**config.mk**
```make
export PLATFORM = asap7
export DESIGN_NAME = watch_chain_reader
export DESIGN_NICKNAME = d
export VERILOG_FILES = /design/src/rtl/watch_chain_reader.sv
export SDC_FILE = /design/constraint.sdc
export NUM_CORES = 1
export LEC_CHECK = 0
export CAP_MARGIN = 30
export CORE_MARGIN = 1
export CORE_UTILIZATION = 42
export CORNER = BC
export DETAILED_ROUTE_END_ITERATION = 12
export DONT_BUFFER_PORTS = 1
export GPL_TIMING_DRIVEN = 0
export PLACE_DENSITY = 0.72
export SKIP_CTS_REPAIR_TIMING = 1
export SKIP_LAST_GASP = 1
export SLEW_MARGIN = 5
export SYNTH_ARGS = -nofsm -noshare
export SYNTH_HDL_FRONTEND = slang
export SYNTH_SLANG_ARGS = --single-unit
```
**constraint.sdc**
```tcl
# times in ps, capacitances in fF
create_clock -name iCPU_Clk -period 200 [get_ports iCPU_Clk]
set_input_delay 10 -clock iCPU_Clk [delete_from_list [all_inputs] [get_ports iCPU_Clk]]
set_output_delay 10 -clock iCPU_Clk [all_outputs]
set_load 2 [all_outputs]
```
**src/rtl/watch_chain_reader.sv**
```systemverilog
// Host-side master for the CPU debug watch scan chain: issues one capture pulse,
// then WIDTH recirculating shift pulses, and deserialises the chain output into oData.
module watch_chain_reader #(
  parameter int WIDTH    = 348,
  parameter int DIV_HALF = 2
) (
  input  logic             iCPU_Clk,
  input  logic             iCPU_Reset,
  input  logic             iStart,
  output logic             oBusy,
  output logic             oDone,
  output logic [WIDTH-1:0] oData,
  output logic             oScanClk,
  output logic [1:0]       oScanCtrl,
  output logic             oScanIn,
  input  logic             iScanOut
);

  // state     | meaning
  // S_IDLE    | scan clock parked low, waiting for iStart
  // S_CAPTURE | one scan pulse with CaptureDR asserted
  // S_SHIFT   | WIDTH scan pulses with ShiftDR, output bit recirculated into the chain
  // S_DONE    | one cycle: publish shadow word, pulse oDone

  localparam int BW = $clog2(WIDTH + 1);
  localparam int IW = (WIDTH > 1) ? $clog2(WIDTH) : 1;
  localparam int PW = (DIV_HALF > 1) ? $clog2(2 * DIV_HALF) : 1;

  localparam logic [PW-1:0] PH_LAST = PW'(2 * DIV_HALF - 1);
  localparam logic [PW-1:0] PH_RISE = PW'(DIV_HALF - 1);
  localparam logic [PW-1:0] PH_HIGH = PW'(DIV_HALF);
  localparam logic [BW-1:0] BIT_LAST = BW'(WIDTH - 1);

  typedef enum logic [1:0] {
    S_IDLE,
    S_CAPTURE,
    S_SHIFT,
    S_DONE
  } state_t;

  state_t            state_q, state_d;
  logic [PW-1:0]     ph_q, ph_d;
  logic [BW-1:0]     bit_q, bit_d;
  logic [IW-1:0]     idx;
  logic [WIDTH-1:0]  shadow_q, shadow_d;
  logic [WIDTH-1:0]  data_q, data_d;
  logic              busy_q, busy_d;
  logic              done_q, done_d;
  logic              sclk_q, sclk_d;
  logic [1:0]        ctrl_q, ctrl_d;
  logic              sin_q, sin_d;
  logic              active;

  always_ff @(posedge iCPU_Clk) begin
    if (!iCPU_Reset) begin
      state_q  <= S_IDLE;
      ph_q     <= '0;
      bit_q    <= '0;
      shadow_q <= '0;
      data_q   <= '0;
      busy_q   <= 1'b0;
      done_q   <= 1'b0;
      sclk_q   <= 1'b0;
      ctrl_q   <= 2'b00;
      sin_q    <= 1'b0;
    end else begin
      state_q  <= state_d;
      ph_q     <= ph_d;
      bit_q    <= bit_d;
      shadow_q <= shadow_d;
      data_q   <= data_d;
      busy_q   <= busy_d;
      done_q   <= done_d;
      sclk_q   <= sclk_d;
      ctrl_q   <= ctrl_d;
      sin_q    <= sin_d;
    end
  end

  always_comb begin
    state_d = state_q;
    ph_d    = ph_q;
    bit_d   = bit_q;
    unique case (state_q)
      S_IDLE: begin
        if (iStart) begin
          state_d = S_CAPTURE;
          ph_d    = '0;
          bit_d   = '0;
        end
      end
      S_CAPTURE: begin
        if (ph_q == PH_LAST) begin
          state_d = S_SHIFT;
          ph_d    = '0;
        end else begin
          ph_d = ph_q + 1'b1;
        end
      end
      S_SHIFT: begin
        if (ph_q == PH_LAST) begin
          ph_d = '0;
          if (bit_q == BIT_LAST) begin
            state_d = S_DONE;
            bit_d   = '0;
          end else begin
            bit_d = bit_q + 1'b1;
          end
        end else begin
          ph_d = ph_q + 1'b1;
        end
      end
      S_DONE:  state_d = S_IDLE;
      default: state_d = S_IDLE;
    endcase
  end

  // Outputs are registered from the next state so control and data only move
  // on the edge that starts a low phase of the scan clock.
  always_comb begin
    active   = (state_d == S_CAPTURE) || (state_d == S_SHIFT);
    busy_d   = active;
    done_d   = (state_d == S_DONE);
    sclk_d   = active && (ph_d >= PH_HIGH);
    ctrl_d   = 2'b00;
    if (state_d == S_CAPTURE) ctrl_d = 2'b01;
    if (state_d == S_SHIFT)   ctrl_d = 2'b10;

    sin_d = sin_q;
    if (state_d != S_SHIFT) begin
      sin_d = 1'b0;
    end else if (ph_d == '0) begin
      sin_d = iScanOut;
    end

    idx      = bit_q[IW-1:0];
    shadow_d = shadow_q;
    if ((state_q == S_SHIFT) && (ph_q == PH_RISE)) begin
      shadow_d[idx] = iScanOut;
    end

    data_d = data_q;
    if (state_d == S_DONE) data_d = shadow_q;
  end

  assign oBusy     = busy_q;
  assign oDone     = done_q;
  assign oData     = data_q;
  assign oScanClk  = sclk_q;
  assign oScanCtrl = ctrl_q;
  assign oScanIn   = sin_q;

endmodule

```
Word level (Yosys, flattened, before mapping). Index checks and enable logic that the tools add are counted.

Register bits: 715. Latch bits: 0. Bits in writable memories: 0. ROM bits: 0. Output and inout bits: 354. Memories kept: 0.

$add $sub $neg: 2. Multipliers: 0. Div/mod/pow operators: 0. $lt $le $gt $ge: 3. Equal/unequal tests: 12. Shift operators: 0. Mux-type cells: 17. Bitwise logic cells: 1. Reductions and logical operators: 11.

Operators with widths (count): $bwmux W348 (1); $mux W9 (3); $pmux W9 S2 (1); $mux W2 (7); $eq A2 B2 Y1 const B (5); $lt A9 B10 Y1 const B (1); $add A9 B1 Y9 const B (1); $demux W1 S9 (1); $eq A9 B9 Y1 const B (1); $ge A9 B1 Y1 const B (1); $pmux W2 S4 (1); $eq A2 B1 Y1 const B (3); $ne A2 B2 Y1 const B (3); $reduce_or A2 Y1 (3); $logic_not A2 Y1 (2); $pmux W2 S2 (1); $logic_and A1 B1 Y1 (3); $reduce_and A3 Y1 (1); $add A2 B1 Y2 const B (1); $ge A2 B2 Y1 const B (1); $mux W1 (2); $reduce_bool A2 Y1 (1); $logic_or A1 B1 Y1 (1); $not A1 Y1 (1).

Logic depth before layout (Yosys ltp). Gate-level depths: netlist of run 1.

Depth in word-level cells: 7. Depth in mapped cells: 8. Depth with buffers taken out: 4.

Worst setup path before layout of run 1. Ideal clock, no wire load.

Path type: register to register. Start: register bit_q[8]. End: register data_q[48] (netlist: oData[48]). Library setup time: 13.0 ps. Arrival: 194.4 ps. Path slack: -7.4 ps. Stages on the path, launching flop included: 8. Buffers on the path: 3. Cells stage by stage: DFFHQNx1 INVx1 AND5x1 BUFx3 BUFx4f BUFx2 AND4x1 AOI211x1.

Longest elaborated chain between the ends: 5.

RTL lines: start, declared (line 43) `logic [BW-1:0] bit_q, bit_d;`; start signal, assigned (line 69) `bit_q <= bit_d;`; $eq A9 B9 Y1 (line 103) `if (bit_q == BIT_LAST) begin`; $mux W2 (line 103); $mux W2 (line 101) `if (ph_q == PH_LAST) begin`; $pmux W2 S4 (line 84) `unique case (state_q)`; $eq A2 B2 Y1 (line 143) `if (state_d == S_DONE) data_d = shadow_q;`; end signal, assigned (line 71) `data_q <= data_d;`; end, declared (line 46) `logic [WIDTH-1:0] data_q, data_d;`.

Every way passes these cells. A chain may end at the register's enable or synchronous reset.

Worst setup path after layout of run 1.
Start: register bit_q[0]. End: register shadow_q[166].

Longest elaborated chain between the ends: 5. Elaborated cells between the ends (all ways): 6. Classes of those cells: order compare (2); mux (3); reduce/logical (1).

RTL lines: $lt A9 B10 Y1 (implied by the code) or $ge A9 B1 Y1 (tied branches) (line 139) `shadow_d[idx] = iScanOut;`; $logic_and A1 B1 Y1 (implied by the code) (line 139); $mux W1 (implied by the code) (line 139); $demux W1 S9 * (line 139); $bwmux W348 * (line 139); end signal, assigned (line 70) `shadow_q <= shadow_d;`; end, declared (line 45) `logic [WIDTH-1:0] shadow_q, shadow_d;`.

Every way passes the cells marked *; elsewhere a longest branch is shown, timed or not.

==> results of run 1 <==
worst min-delay path, cell delays in order:
cell and delay [ps]:
BUFx2 19, BUFx2 25, OR4x1 13, OA211x2 16
cells in the mapped netlist (2+ instances only):
cell type | count | area (sq um)
OA21x2 | 8 | 0.816
OR5x1 | 90 | 10.5
OA211x2 | 330 | 38.5
XNOR2x2 | 4 | 0.642
AO21x1 | 31 | 2.71
NAND3x1 | 2 | 0.321
OR4x2 | 2 | 0.233
INVx1 | 711 | 31.1
AND2x2 | 14 | 1.22
AOI21x1 | 4 | 0.467
AND5x1 | 9 | 1.05
BUFx6f | 18 | 2.62
NOR2x1 | 6 | 0.525
DFFHQNx1 | 715 | 208
AOI211x1 | 349 | 61.1
AND4x1 | 432 | 44.1
INVx2 | 3 | 0.175
OA22x2 | 2 | 0.292
AND3x1 | 303 | 26.5
OR4x1 | 273 | 27.9
OR2x2 | 5 | 0.437
BUFx2 | 381 | 27.8
OR3x1 | 16 | 1.40
BUFx4f | 37 | 4.32
BUFx3 | 57 | 4.99
NAND2x1 | 16 | 1.40
state kept, by name, summed over array words and instances (netlist names), 2 cells and up:
register	cells
oData	348
state_q	2
shadow_q	348
ph_q	2
bit_q	9
oScanCtrl	2
worst max path at each step:
| stage | from | endpoint | slack, ps | cells after the start |
|---|---|---|---|---|
| final | bit_q[0] | shadow_q[166] | -21 | 6 |
| after global routing | bit_q[8] | oData[231] | -19 | 7 |
| after CTS | ph_q[0] | oData[153] | -33 | 8 |
| after detailed placement | ph_q[0] | oData[153] | -33 | 8 |
| after global placement | ph_q[0] | oData[244] | -32 | 8 |
| after floorplan | state_q[0] | shadow_q[177] | 0.1 | 7 |
report_power, final:
group / leakage [nW] / switching (mW) / internal (mW) / total (mW)
Combinational: 206 / 0.185 / 0.0607 / 0.246
Clock: 16.4 / 2.00 / 2.25 / 4.25
Sequential: 118 / 0.00152 / 5.38 / 5.38
routing by layer:
layer	GRT usage	vias up	part of all wire	wire length, microns
M6	0	0	0.00082	12
M3	0.257	3274	0.49	7250
M7	0	-	0	0
M4	0.0449	479	0.13	1890
M2	0.276	20200	0.34	5060
M1	-	13900	-	-
M5	0.0263	8	0.031	462
kinds of logic after synthesis:
logic type	after synthesis
buffers and inverters	1209
DFF	715
AOI/OAI and AO/OA	726
and+or+nand+nor	1172
xor gates and xnor gates	5
layout make-up:
| type | count | area [sq um] | share of cell area |
|---|---|---|---|
| Clock inverter | 9 | 1.74 | 0.00321 |
| Timing Repair Buffer | 53 | 5.55 | 0.0103 |
| Tap cell | 318 | 9.27 | 0.0172 |
| Sequential cell | 715 | 209 | 0.386 |
| Inverter | 715 | 31.4 | 0.0581 |
| Clock buffer | 59 | 15.7 | 0.0290 |
| Multi-Input combinational cell | 1903 | 222 | 0.411 |
| Buffer | 493 | 46.0 | 0.0850 |
per-stage QoR:
stage / worst slack, ps / power [mW] / instance area (sq um) / cells / TNS (ps)
floorplan: 0.102 / 5.76 / 502 / 3827 / 0
global placement: -31.8 / 5.80 / 511 / 4145 / -15576
detailed placement: -32.9 / 5.80 / 511 / 4145 / -16319
CTS: -33.2 / 9.87 / 528 / 4213 / -15823
global route: -18.9 / 10.0 / 541 / 4265 / -9520
finish: -21.1 / 9.88 / 541 / 4265 / -8671
==> implementation parameters, run 1 <==
Parameter                              Value

Outcome
  Outcome ... finished, violations left
  Failing checks ... negative setup slack

Synthesis
  Number of synthesis warnings ... 1
  Parity-gate share of the synthesized area counting xor and xnor cells ... 0.00160
  Largest family of logic cells by synthesized area ... simple AND/OR/NAND/NOR gates
  Mapped cell area ... 501 sq um
  Average footprint of a synthesized cell ... 0.131 sq um
  Syn nets ... 3831
  Post-synthesis sequential area ratio ... 0.416
  Simple-gate area share of the yosys netlist ... 0.232
  Synthesized-area fraction occupied by ao, oa, aoi and oai cells ... 0.208
  Unique cell type count in the Yosys netlist ... 35
  Instance count of the mapped netlist ... 3827
  Share of synthesized cell area in full adder, half adder and majority cells ... 0
  Number of synthesized register bits ... 715
  Top FF cell, synth ... DFFHQNx1
  Ys async rst share ... 0

Route
  Routed wire length ... 14700 microns
  Final antenna-violating net count ... 0
  Routed wirelength normalized by instance count ... 3.44 microns
  DR DRC count ... 0
  Initial DRT Pass Iterations ... 6
  Detailed-route vias per instance ... 8.88
  Initial drt markers ... 1295
  Vias ... 37.9k

Placed design
  Final weighted congestion of routability-driven global placement ... 0.625
  Post-DP HPWL ... 10500 microns
  Port bufs ... 0

Floorplanning
  Total die area ... 1340 sq um
  Number of placement rows ... 127
  Effective utilization at floorplan ... 0.424
  Top-level port count ... 358
  Die height ... 36.5 microns
  Die width ... 36.5 microns
  Total core area ... 1180 sq um

Layout
  Top library cells by usage in the layout, fill and taps aside ... DFFHQNx1 (710), INVx1 (706), AND4x1 (427)
  Fill count ... 5739
  Final #Nets ... 3923
  Area added between synthesis and finish ... 7.86%
  Leading cell type in the layout, fill and taps excluded ... DFFHQNx1
  Core occupancy in the finished layout ... 0.457
  Antenna diode count ... 0
  Fraction of final layout cells sized beyond drive strength 1 ... 0.261

Clocking
  Clock tree from TritonCTS ... built
  Number of buffers between clock root and the deepest sink ... 3
  Total clock buffers created by CTS ... 38
  Buffer cell driving the clock tree root ... BUFx8
  Max H-tree Level ... 2
  Clock Pin Slew Worst Setup and Hold Paths ... 20 ps
  Insertion delay to the later sink of the worst-skew pair ... 80 ps
  Total clock sinks ... 715

GRT
  Final global-route overflow total ... 0
  Maximum number of pins on one net before global-route repair ... 26
  Global-route usage over all layers ... 0.124
  Number of global-route vias before repair ... 32.3k
  First-pass GRT wire length ... 20500 microns

Setup path
  Crit path max-delay cell type ... DFFHQNx1
  Data arrival time of the critical path ... 286 ps
  R2R cell count ... 6
  Top cell by count, worst path ... BUFx2
  Critical path data required time ... 264 ps
  Critical path fanouts, max ... 10
  Crit. End Element ... flop
  Crit path cell chain ... BUFx4f > BUFx2 > AND4x1 > BUFx2 > AND3x1 > OA211x2
  RR Endpoint ... shadow_q[166]
  Worst setup path class ... flop to flop
  CP startpoint kind ... flop
  Family of cells with the greatest summed delay on the critical path ... buffers and inverters
  Buffer and inverter count on the worst path ... 3
  Worst path max stage delay ... 41 ps
  Launching point of the worst reg2reg path ... bit_q[0]
  Setup slack of the most critical reg-to-reg path ... -21 ps

STA
  Max-slew violation count ... 0
  Hold_ws ... 4.72 ps
  Share of the clock period used by the worst path ... 1.11
  Final Skew ... 10.6 ps
  Setup-failing EPs final ... 690
  Relative slew slack ... 0.756
  Setup WS post-layout ... -21.1 ps
  Setup repair after global routing missed its margin ... true
  Post-route minimum period ... 221 ps
  FMAX ... 4.52 GHz
  Slew @ Worst Pin ... 78.0 ps
  Count of final hold-check violations ... 0

Hold path
  Number of cells on the worst hold path ... 4
  Launch point of the worst hold path ... iScanOut
  Classification of the worst-slack hold path ... input port to flop
  Hold Path End ... shadow_q[287]

Flow run
  Count of max-cap constraint violations ... 0

Power
  Power density cells ... 18300 nW/um^2
  LEAKAGE ... 341 nW
  Peak supply drop ... 9640 uV
(Power assumes the default switching activity.)
==> run 2, diff against run 1 <==
Clock period 200 ps to 196 ps, I/O delays scaled along.
==> run 2 against run 1 <==
- the run still ends with negative setup slack unresolved
- die area unchanged
- clock-buffer cell count decreased by 1
- critical endpoint is now shadow_q[180]
- hold slack got worse by 1.3 ps
- cell count about the same
- design area decreased by 0.23%
- flip-flop and latch count unchanged
- combinational power about the same
- utilization decreased by 0.11 points
- non-clock buffer count unchanged
- critical path type unchanged
- global-route usage decreased by 0.16 points
==> implementation parameters, run 2 (same netlist as run 1, synthesis figures left out) <==
Parameter                              Value

Floorplanning
  Die width ... 36.5 microns (unchanged)
  Total die area ... 1340 sq um (unchanged)
  Effective utilization at floorplan ... 0.424 (unchanged)
  Die height ... 36.5 microns (unchanged)
  Number of placement rows ... 127 (unchanged)
  Total core area ... 1180 sq um (unchanged)
  Top-level port count ... 358 (unchanged)

Outcome
  Failing checks ... negative setup slack (unchanged)
  Outcome ... finished, violations left (unchanged)

Setup path
  Worst path max stage delay ... 49 ps (was 41 ps)
  RR Endpoint ... shadow_q[180] (was shadow_q[166])
  Launching point of the worst reg2reg path ... bit_q[2] (was bit_q[0])
  R2R cell count ... 6 (unchanged)
  Worst setup path class ... flop to flop (unchanged)
  Family of cells with the greatest summed delay on the critical path ... buffers and inverters (unchanged)
  Critical path data required time ... 265 ps (was 264 ps)
  Crit. End Element ... flop (unchanged)
  Setup slack of the most critical reg-to-reg path ... -35 ps (was -21 ps)
  Data arrival time of the critical path ... 300 ps (was 286 ps)
  Buffer and inverter count on the worst path ... 3 (unchanged)
  Critical path fanouts, max ... 10 (unchanged)
  Crit path max-delay cell type ... DFFHQNx2 (was DFFHQNx1)
  Crit path cell chain ... BUFx6f > BUFx3 > OR3x1 > BUFx2 > OR4x1 > OA211x2 (was BUFx4f > BUFx2 > AND4x1 > BUFx2 > AND3x1 > OA211x2)
  CP startpoint kind ... flop (unchanged)

Power
  Peak supply drop ... 11000 uV (was 9640 uV)
  LEAKAGE ... 343 nW (was 341 nW)
  Power Total ... 9.88 mW (about the same)
  Power density cells ... 18300 nW/um^2 (about the same)

Hold path
  Hold Path End ... state_q[1] (was shadow_q[287])
  Number of cells on the worst hold path ... 5 (was 4)
  Launch point of the worst hold path ... iCPU_Reset (was iScanOut)
  Classification of the worst-slack hold path ... input port to flop (unchanged)

Route
  Routed wire length ... 14500 microns (was 14700 microns)
  Initial DRT Pass Iterations ... 6 (unchanged)
  DR DRC count ... 0 (unchanged)
  M4 routed WL ... 1650 microns (was 1890 microns)
  Initial drt markers ... 1245 (was 1295)
  M2 routed wirelength after detailed routing ... 5020 microns (was 5060 microns)
  Final antenna-violating net count ... 0 (unchanged)
  Routed wirelength normalized by instance count ... 3.40 microns (was 3.44 microns)
  Vias ... 37.6k (was 37.9k)
  M3 WL ... 7250 microns (about the same)
  Detailed-route vias per instance ... 8.82 (was 8.88)

Clocking
  Clock Pin Slew Worst Setup and Hold Paths ... 17 ps (was 20 ps)
  Number of buffers between clock root and the deepest sink ... 3 (unchanged)
  Max H-tree Level ... 2 (unchanged)
  Insertion delay to the later sink of the worst-skew pair ... 79 ps (was 80 ps)
  Clock tree from TritonCTS ... built (unchanged)
  Total clock buffers created by CTS ... 37 (was 38)
  Total clock sinks ... 715 (unchanged)
  Buffer cell driving the clock tree root ... BUFx8 (unchanged)

Layout
  Final #Nets ... 3922 (was 3923)
  Top library cells by usage in the layout, fill and taps aside ... DFFHQNx1 (711), INVx1 (708), AND4x1 (429) (was DFFHQNx1 (710), INVx1 (706), AND4x1 (427))
  Antenna diode count ... 0 (unchanged)
  Leading cell type in the layout, fill and taps excluded ... DFFHQNx1 (unchanged)
  Area added between synthesis and finish ... 7.61% (was 7.86%)
  Fill count ... 5636 (was 5739)
  Fraction of final layout cells sized beyond drive strength 1 ... 0.255 (was 0.261)

Flow run
  Count of max-cap constraint violations ... 0 (unchanged)

Placed design
  Post-DP HPWL ... 10400 microns (was 10500 microns)
  Port bufs ... 0 (unchanged)
  Final weighted congestion of routability-driven global placement ... 0.622 (was 0.625)

STA
  Setup WS post-layout ... -34.6 ps (was -21.1 ps)
  Relative slew slack ... 0.752 (was 0.756)
  Total negative slack for setup checks ... -15767 ps (was -8671 ps)
  FMAX ... 4.34 GHz (was 4.52 GHz)
  Max-slew violation count ... 0 (unchanged)
  Post-route minimum period ... 231 ps (was 221 ps)
  Slew @ Worst Pin ... 79.3 ps (was 78.0 ps)
  Count of final hold-check violations ... 0 (unchanged)
  Final Skew ... 9.66 ps (was 10.6 ps)
  Setup repair after global routing missed its margin ... true (unchanged)
  Setup-failing EPs final ... 701 (was 690)
  Share of the clock period used by the worst path ... 1.18 (was 1.11)

GRT
  Maximum number of pins on one net before global-route repair ... 26 (unchanged)
  Number of global-route vias before repair ... 32.3k (about the same)
  Global-route usage over all layers ... 0.123 (was 0.124)
  Final global-route overflow total ... 0 (unchanged)
  First-pass GRT wire length ... 20200 microns (was 20500 microns)
==> run 2: changes by cell type in the layout (fill, tap and decap cells not counted), sizes merged <==
cell / change
CKINVDC: -3
INV: +3
BUF: -1
==> run 2: metal layers <==
layer	vias up	track usage
M7	-	0
M6	0	0
M5	2	0.0316
M4	492	0.0354
M3	3117	0.259
M2	20100	0.270
M1	13900	-
==> run 2: cell type report <==
| class | instances | area [sq um] | share of cell area |
|---|---|---|---|
| inverter | 715 | 31.4 | 0.0582 |
| timing repair buffer | 52 | 6.34 | 0.0118 |
| multi-input combinational | 1903 | 222 | 0.412 |
| buffer | 494 | 45.9 | 0.0851 |
| clock inverter | 9 | 0.758 | 0.00141 |
| tap | 318 | 9.27 | 0.0172 |
| sequential | 715 | 209 | 0.387 |
| clock buffer | 58 | 15.0 | 0.0279 |
==> run 2: worst max path at each step <==
stage | from | to | slack [ps] | depth (start not counted)
after CTS | ph_q[0] | oData[214] | -37 | 8
final | bit_q[2] | shadow_q[180] | -35 | 6
after global placement | ph_q[0] | oData[249] | -39 | 8
after floorplan | bit_q[8] | shadow_q[46] | -3 | 6
after detailed placement | ph_q[0] | oData[245] | -39 | 8
after global routing | ph_q[0] | oData[248] | -34 | 9
==> run 2: per-stage QoR <==
step | setup WS [ps] | instance area, sq um | cells | utilization | hold WS [ps]
global route | -34.4 | 539 | 4264 | 0.456 | 0.930
CTS | -37.2 | 528 | 4212 | 0.447 | -53.9
global placement | -39.0 | 513 | 4145 | 0.433 | 28.3
detailed placement | -39.1 | 513 | 4145 | 0.433 | 28.7
floorplan | -2.99 | 503 | 3827 | - | 22.2
finish | -34.6 | 539 | 4264 | 0.456 | 3.40
==> run 2: power breakdown <==
part           total (mW)  internal, mW  leakage (nW)  switching (mW)
Sequential           5.49          5.49           118         0.00159
Combinational       0.247        0.0605           209           0.187
Clock                4.13          2.17          15.3            1.97
==> run 2: worst min-delay path, delay by kind of cell <==
kind | cells | cell delay [ps]
buffers and inverters | 4 | 68
AOI/OAI and AO/OA | 1 | 13
==> run 3, diff against run 2 <==
Settings changed: CORE_ASPECT_RATIO set to 1.4, PLACE_DENSITY 0.72 to 0.7, SLEW_MARGIN 5 to 20.
Clock period 196 ps to 260 ps, I/O delays scaled along.
==> run 3 against run 2 <==
- the flow now finishes without violations
- power shrank 25%
- sequential power fell by 25%
- design area is 1.9% lower
- flip-flop and latch count unchanged
- largest cell class unchanged
==> implementation parameters, run 3 (same netlist as run 1, synthesis figures left out) <==
Parameter                              Value

Setup path
  Critical path data required time ... 326 ps (was 265 ps)
  Crit. End Element ... flop (unchanged)
  Critical path fanouts, max ... 10 (unchanged)
  Data arrival time of the critical path ... 307 ps (was 300 ps)
  Worst setup path class ... flop to flop (unchanged)
  CP startpoint kind ... flop (unchanged)
  Setup slack of the most critical reg-to-reg path ... 19 ps (was -35 ps)

STA
  Slew @ Worst Pin ... 81.1 ps (was 79.3 ps)
  Setup-failing EPs final ... 0 (was 701)
  Setup repair after global routing missed its margin ... false (was true)
  Final Skew ... 7.40 ps (was 9.66 ps)
  Share of the clock period used by the worst path ... 0.928 (was 1.18)
  Max-slew violation count ... 0 (unchanged)
  Relative slew slack ... 0.747 (was 0.752)
  Total negative slack for setup checks ... 0 ps (was -15767 ps)
  Count of final hold-check violations ... 0 (unchanged)
  FMAX ... 4.14 GHz (was 4.34 GHz)
  Post-route minimum period ... 241 ps (was 231 ps)

Outcome
  Outcome ... completed (was finished, violations left)

Clocking
  Clock Pin Slew Worst Setup and Hold Paths ... 17 ps (about the same)
  Clock tree from TritonCTS ... built (unchanged)
  Number of buffers between clock root and the deepest sink ... 3 (unchanged)
  Max H-tree Level ... 2 (unchanged)
  Buffer cell driving the clock tree root ... BUFx8 (unchanged)
  Insertion delay to the later sink of the worst-skew pair ... 74 ps (was 79 ps)
  Total clock sinks ... 715 (unchanged)
  Total clock buffers created by CTS ... 36 (was 37)

Route
  M2 routed wirelength after detailed routing ... 4760 microns (was 5020 microns)
  Detailed-route vias per instance ... 8.60 (was 8.82)
  Routed wire length ... 14600 microns (was 14500 microns)
  M3 WL ... 7670 microns (was 7250 microns)
  Final antenna-violating net count ... 0 (unchanged)
  Top layer reached by signal wires ... M7
  Initial drt markers ... 1224 (was 1245)
  M4 routed WL ... 1530 microns (was 1650 microns)
  Routed wirelength normalized by instance count ... 3.42 microns (was 3.40 microns)
  Vias ... 36.8k (was 37.6k)
  DR DRC count ... 0 (unchanged)
  Initial DRT Pass Iterations ... 4 (was 6)

Layout
  Core occupancy in the finished layout ... 0.445 (was 0.456)
  Fill count ... 5850 (was 5636)
  Final #Nets ... 3878 (was 3922)
  Area added between synthesis and finish ... 5.61% (was 7.61%)
  Antenna diode count ... 0 (unchanged)
  Top library cells by usage in the layout, fill and taps aside ... DFFHQNx1 (715), INVx1 (711), AND4x1 (432) (was DFFHQNx1 (711), INVx1 (708), AND4x1 (429))
  Area of all placed cells without fillers ... 529 sq um (was 539 sq um)
  Leading cell type in the layout, fill and taps excluded ... DFFHQNx1 (unchanged)
  Fraction of final layout cells sized beyond drive strength 1 ... 0.242 (was 0.255)

GRT
  First-pass GRT wire length ... 20600 microns (was 20200 microns)
  Number of global-route vias before repair ... 32.7k (was 32.3k)
  Final global-route overflow total ... 0 (unchanged)
  Global-route usage over all layers ... 0.126 (was 0.123)
  Maximum number of pins on one net before global-route repair ... 29 (was 26)

Floorplanning
  Effective utilization at floorplan ... 0.422 (was 0.424)
  Total die area ... 1340 sq um (about the same)
  Number of placement rows ... 151 (was 127)
  Top-level port count ... 358 (unchanged)
  Total core area ... 1190 sq um (was 1180 sq um)
  Die height ... 42.9 microns (was 36.5 microns)
  Die width ... 31.2 microns (was 36.5 microns)

Power
  Internal power ... 5.70 mW (was 7.72 mW)
  Peak supply drop ... 5870 uV (was 11000 uV)
  Power density cells ... 13900 nW/um^2 (was 18300 nW/um^2)
  Part of the total power dissipated in sequential elements ... 0.561 (was 0.556)
  Power Total ... 7.37 mW (was 9.88 mW)
  Net switching power of the design ... 1.66 mW (was 2.16 mW)
  Fraction of power spent switching nets ... 0.226 (was 0.218)
  Clock group share of total power ... 0.414 (was 0.419)
  LEAKAGE ... 316 nW (was 343 nW)
  Share of total power in combinational logic ... 0.025 (about the same)

Flow run
  Count of max-cap constraint violations ... 0 (unchanged)

Placed design
  Area of placed instances ... 512 sq um (was 513 sq um)
  Final weighted congestion of routability-driven global placement ... 0.615 (was 0.622)
  Port bufs ... 0 (unchanged)
  Post-DP HPWL ... 10800 microns (was 10400 microns)

Hold path
  Classification of the worst-slack hold path ... input port to flop (unchanged)
run 3: cell types whose count changed in the layout (fill, tap and decap cells not counted), sizes merged:
cell / delta
CKINVDC: +6
BUF: -53
INV: +1
run 3: final timing paths:
check | start | to | cells after the start
worst min-delay path | iScanOut | shadow_q[333] | 4
worst max register to register | bit_q[8] | oData[316] | 7
worst min register to register | oData[158] | oData[158] | 1
worst max-delay path | bit_q[8] | oData[316] | 7
run 3: worst max-delay path, cell delays in order (launching register included):
cell and delay [ps]:
DFFHQNx1 51, INVx1 20, AND5x1 38, BUFx3 28, BUFx3 27, BUFx3 24
AND4x1 27, AOI211x1 10
run 3: area by class of cell:
type | count | area (sq um) | area share
plain buffers | 494 | 40.0 | 0.0755
clock buffers | 48 | 13.6 | 0.0257
clock inverters | 16 | 2.81 | 0.00532
inverters | 715 | 31.3 | 0.0592
multi-input cells | 1903 | 221 | 0.418
flip-flops and latches | 715 | 208 | 0.394
well taps | 378 | 11.0 | 0.0208
repair buffers | 9 | 0.656 | 0.00124
run 3: power groups by stage:
stage / clock network (mW) / registers, mW / logic [mW]
floorplan: 0 / 4.29 / 0.147
global placement: 0 / 4.29 / 0.175
detailed placement: 0 / 4.29 / 0.175
CTS: 3.06 / 4.14 / 0.176
global route: 3.17 / 4.13 / 0.188
finish: 3.05 / 4.14 / 0.183
run 3: per-layer routing:
layer	GRT usage	vias up
M1	-	13800
M3	0.281	2725
M2	0.257	19700
M6	0	2
M7	0.000370	-
M5	0.0352	4
M4	0.0362	485
run 3: metrics by stage:
stage                     instances  setup slack, ps  hold WS, ps
after floorplan                3827             52.6         25.4
after detailed placement       4205             22.2         31.5
final                          4278             18.7         10.3
after CTS                      4269             22.5        -54.1
after global placement         4205             23.1         31.2
after global routing           4278             11.1         4.51
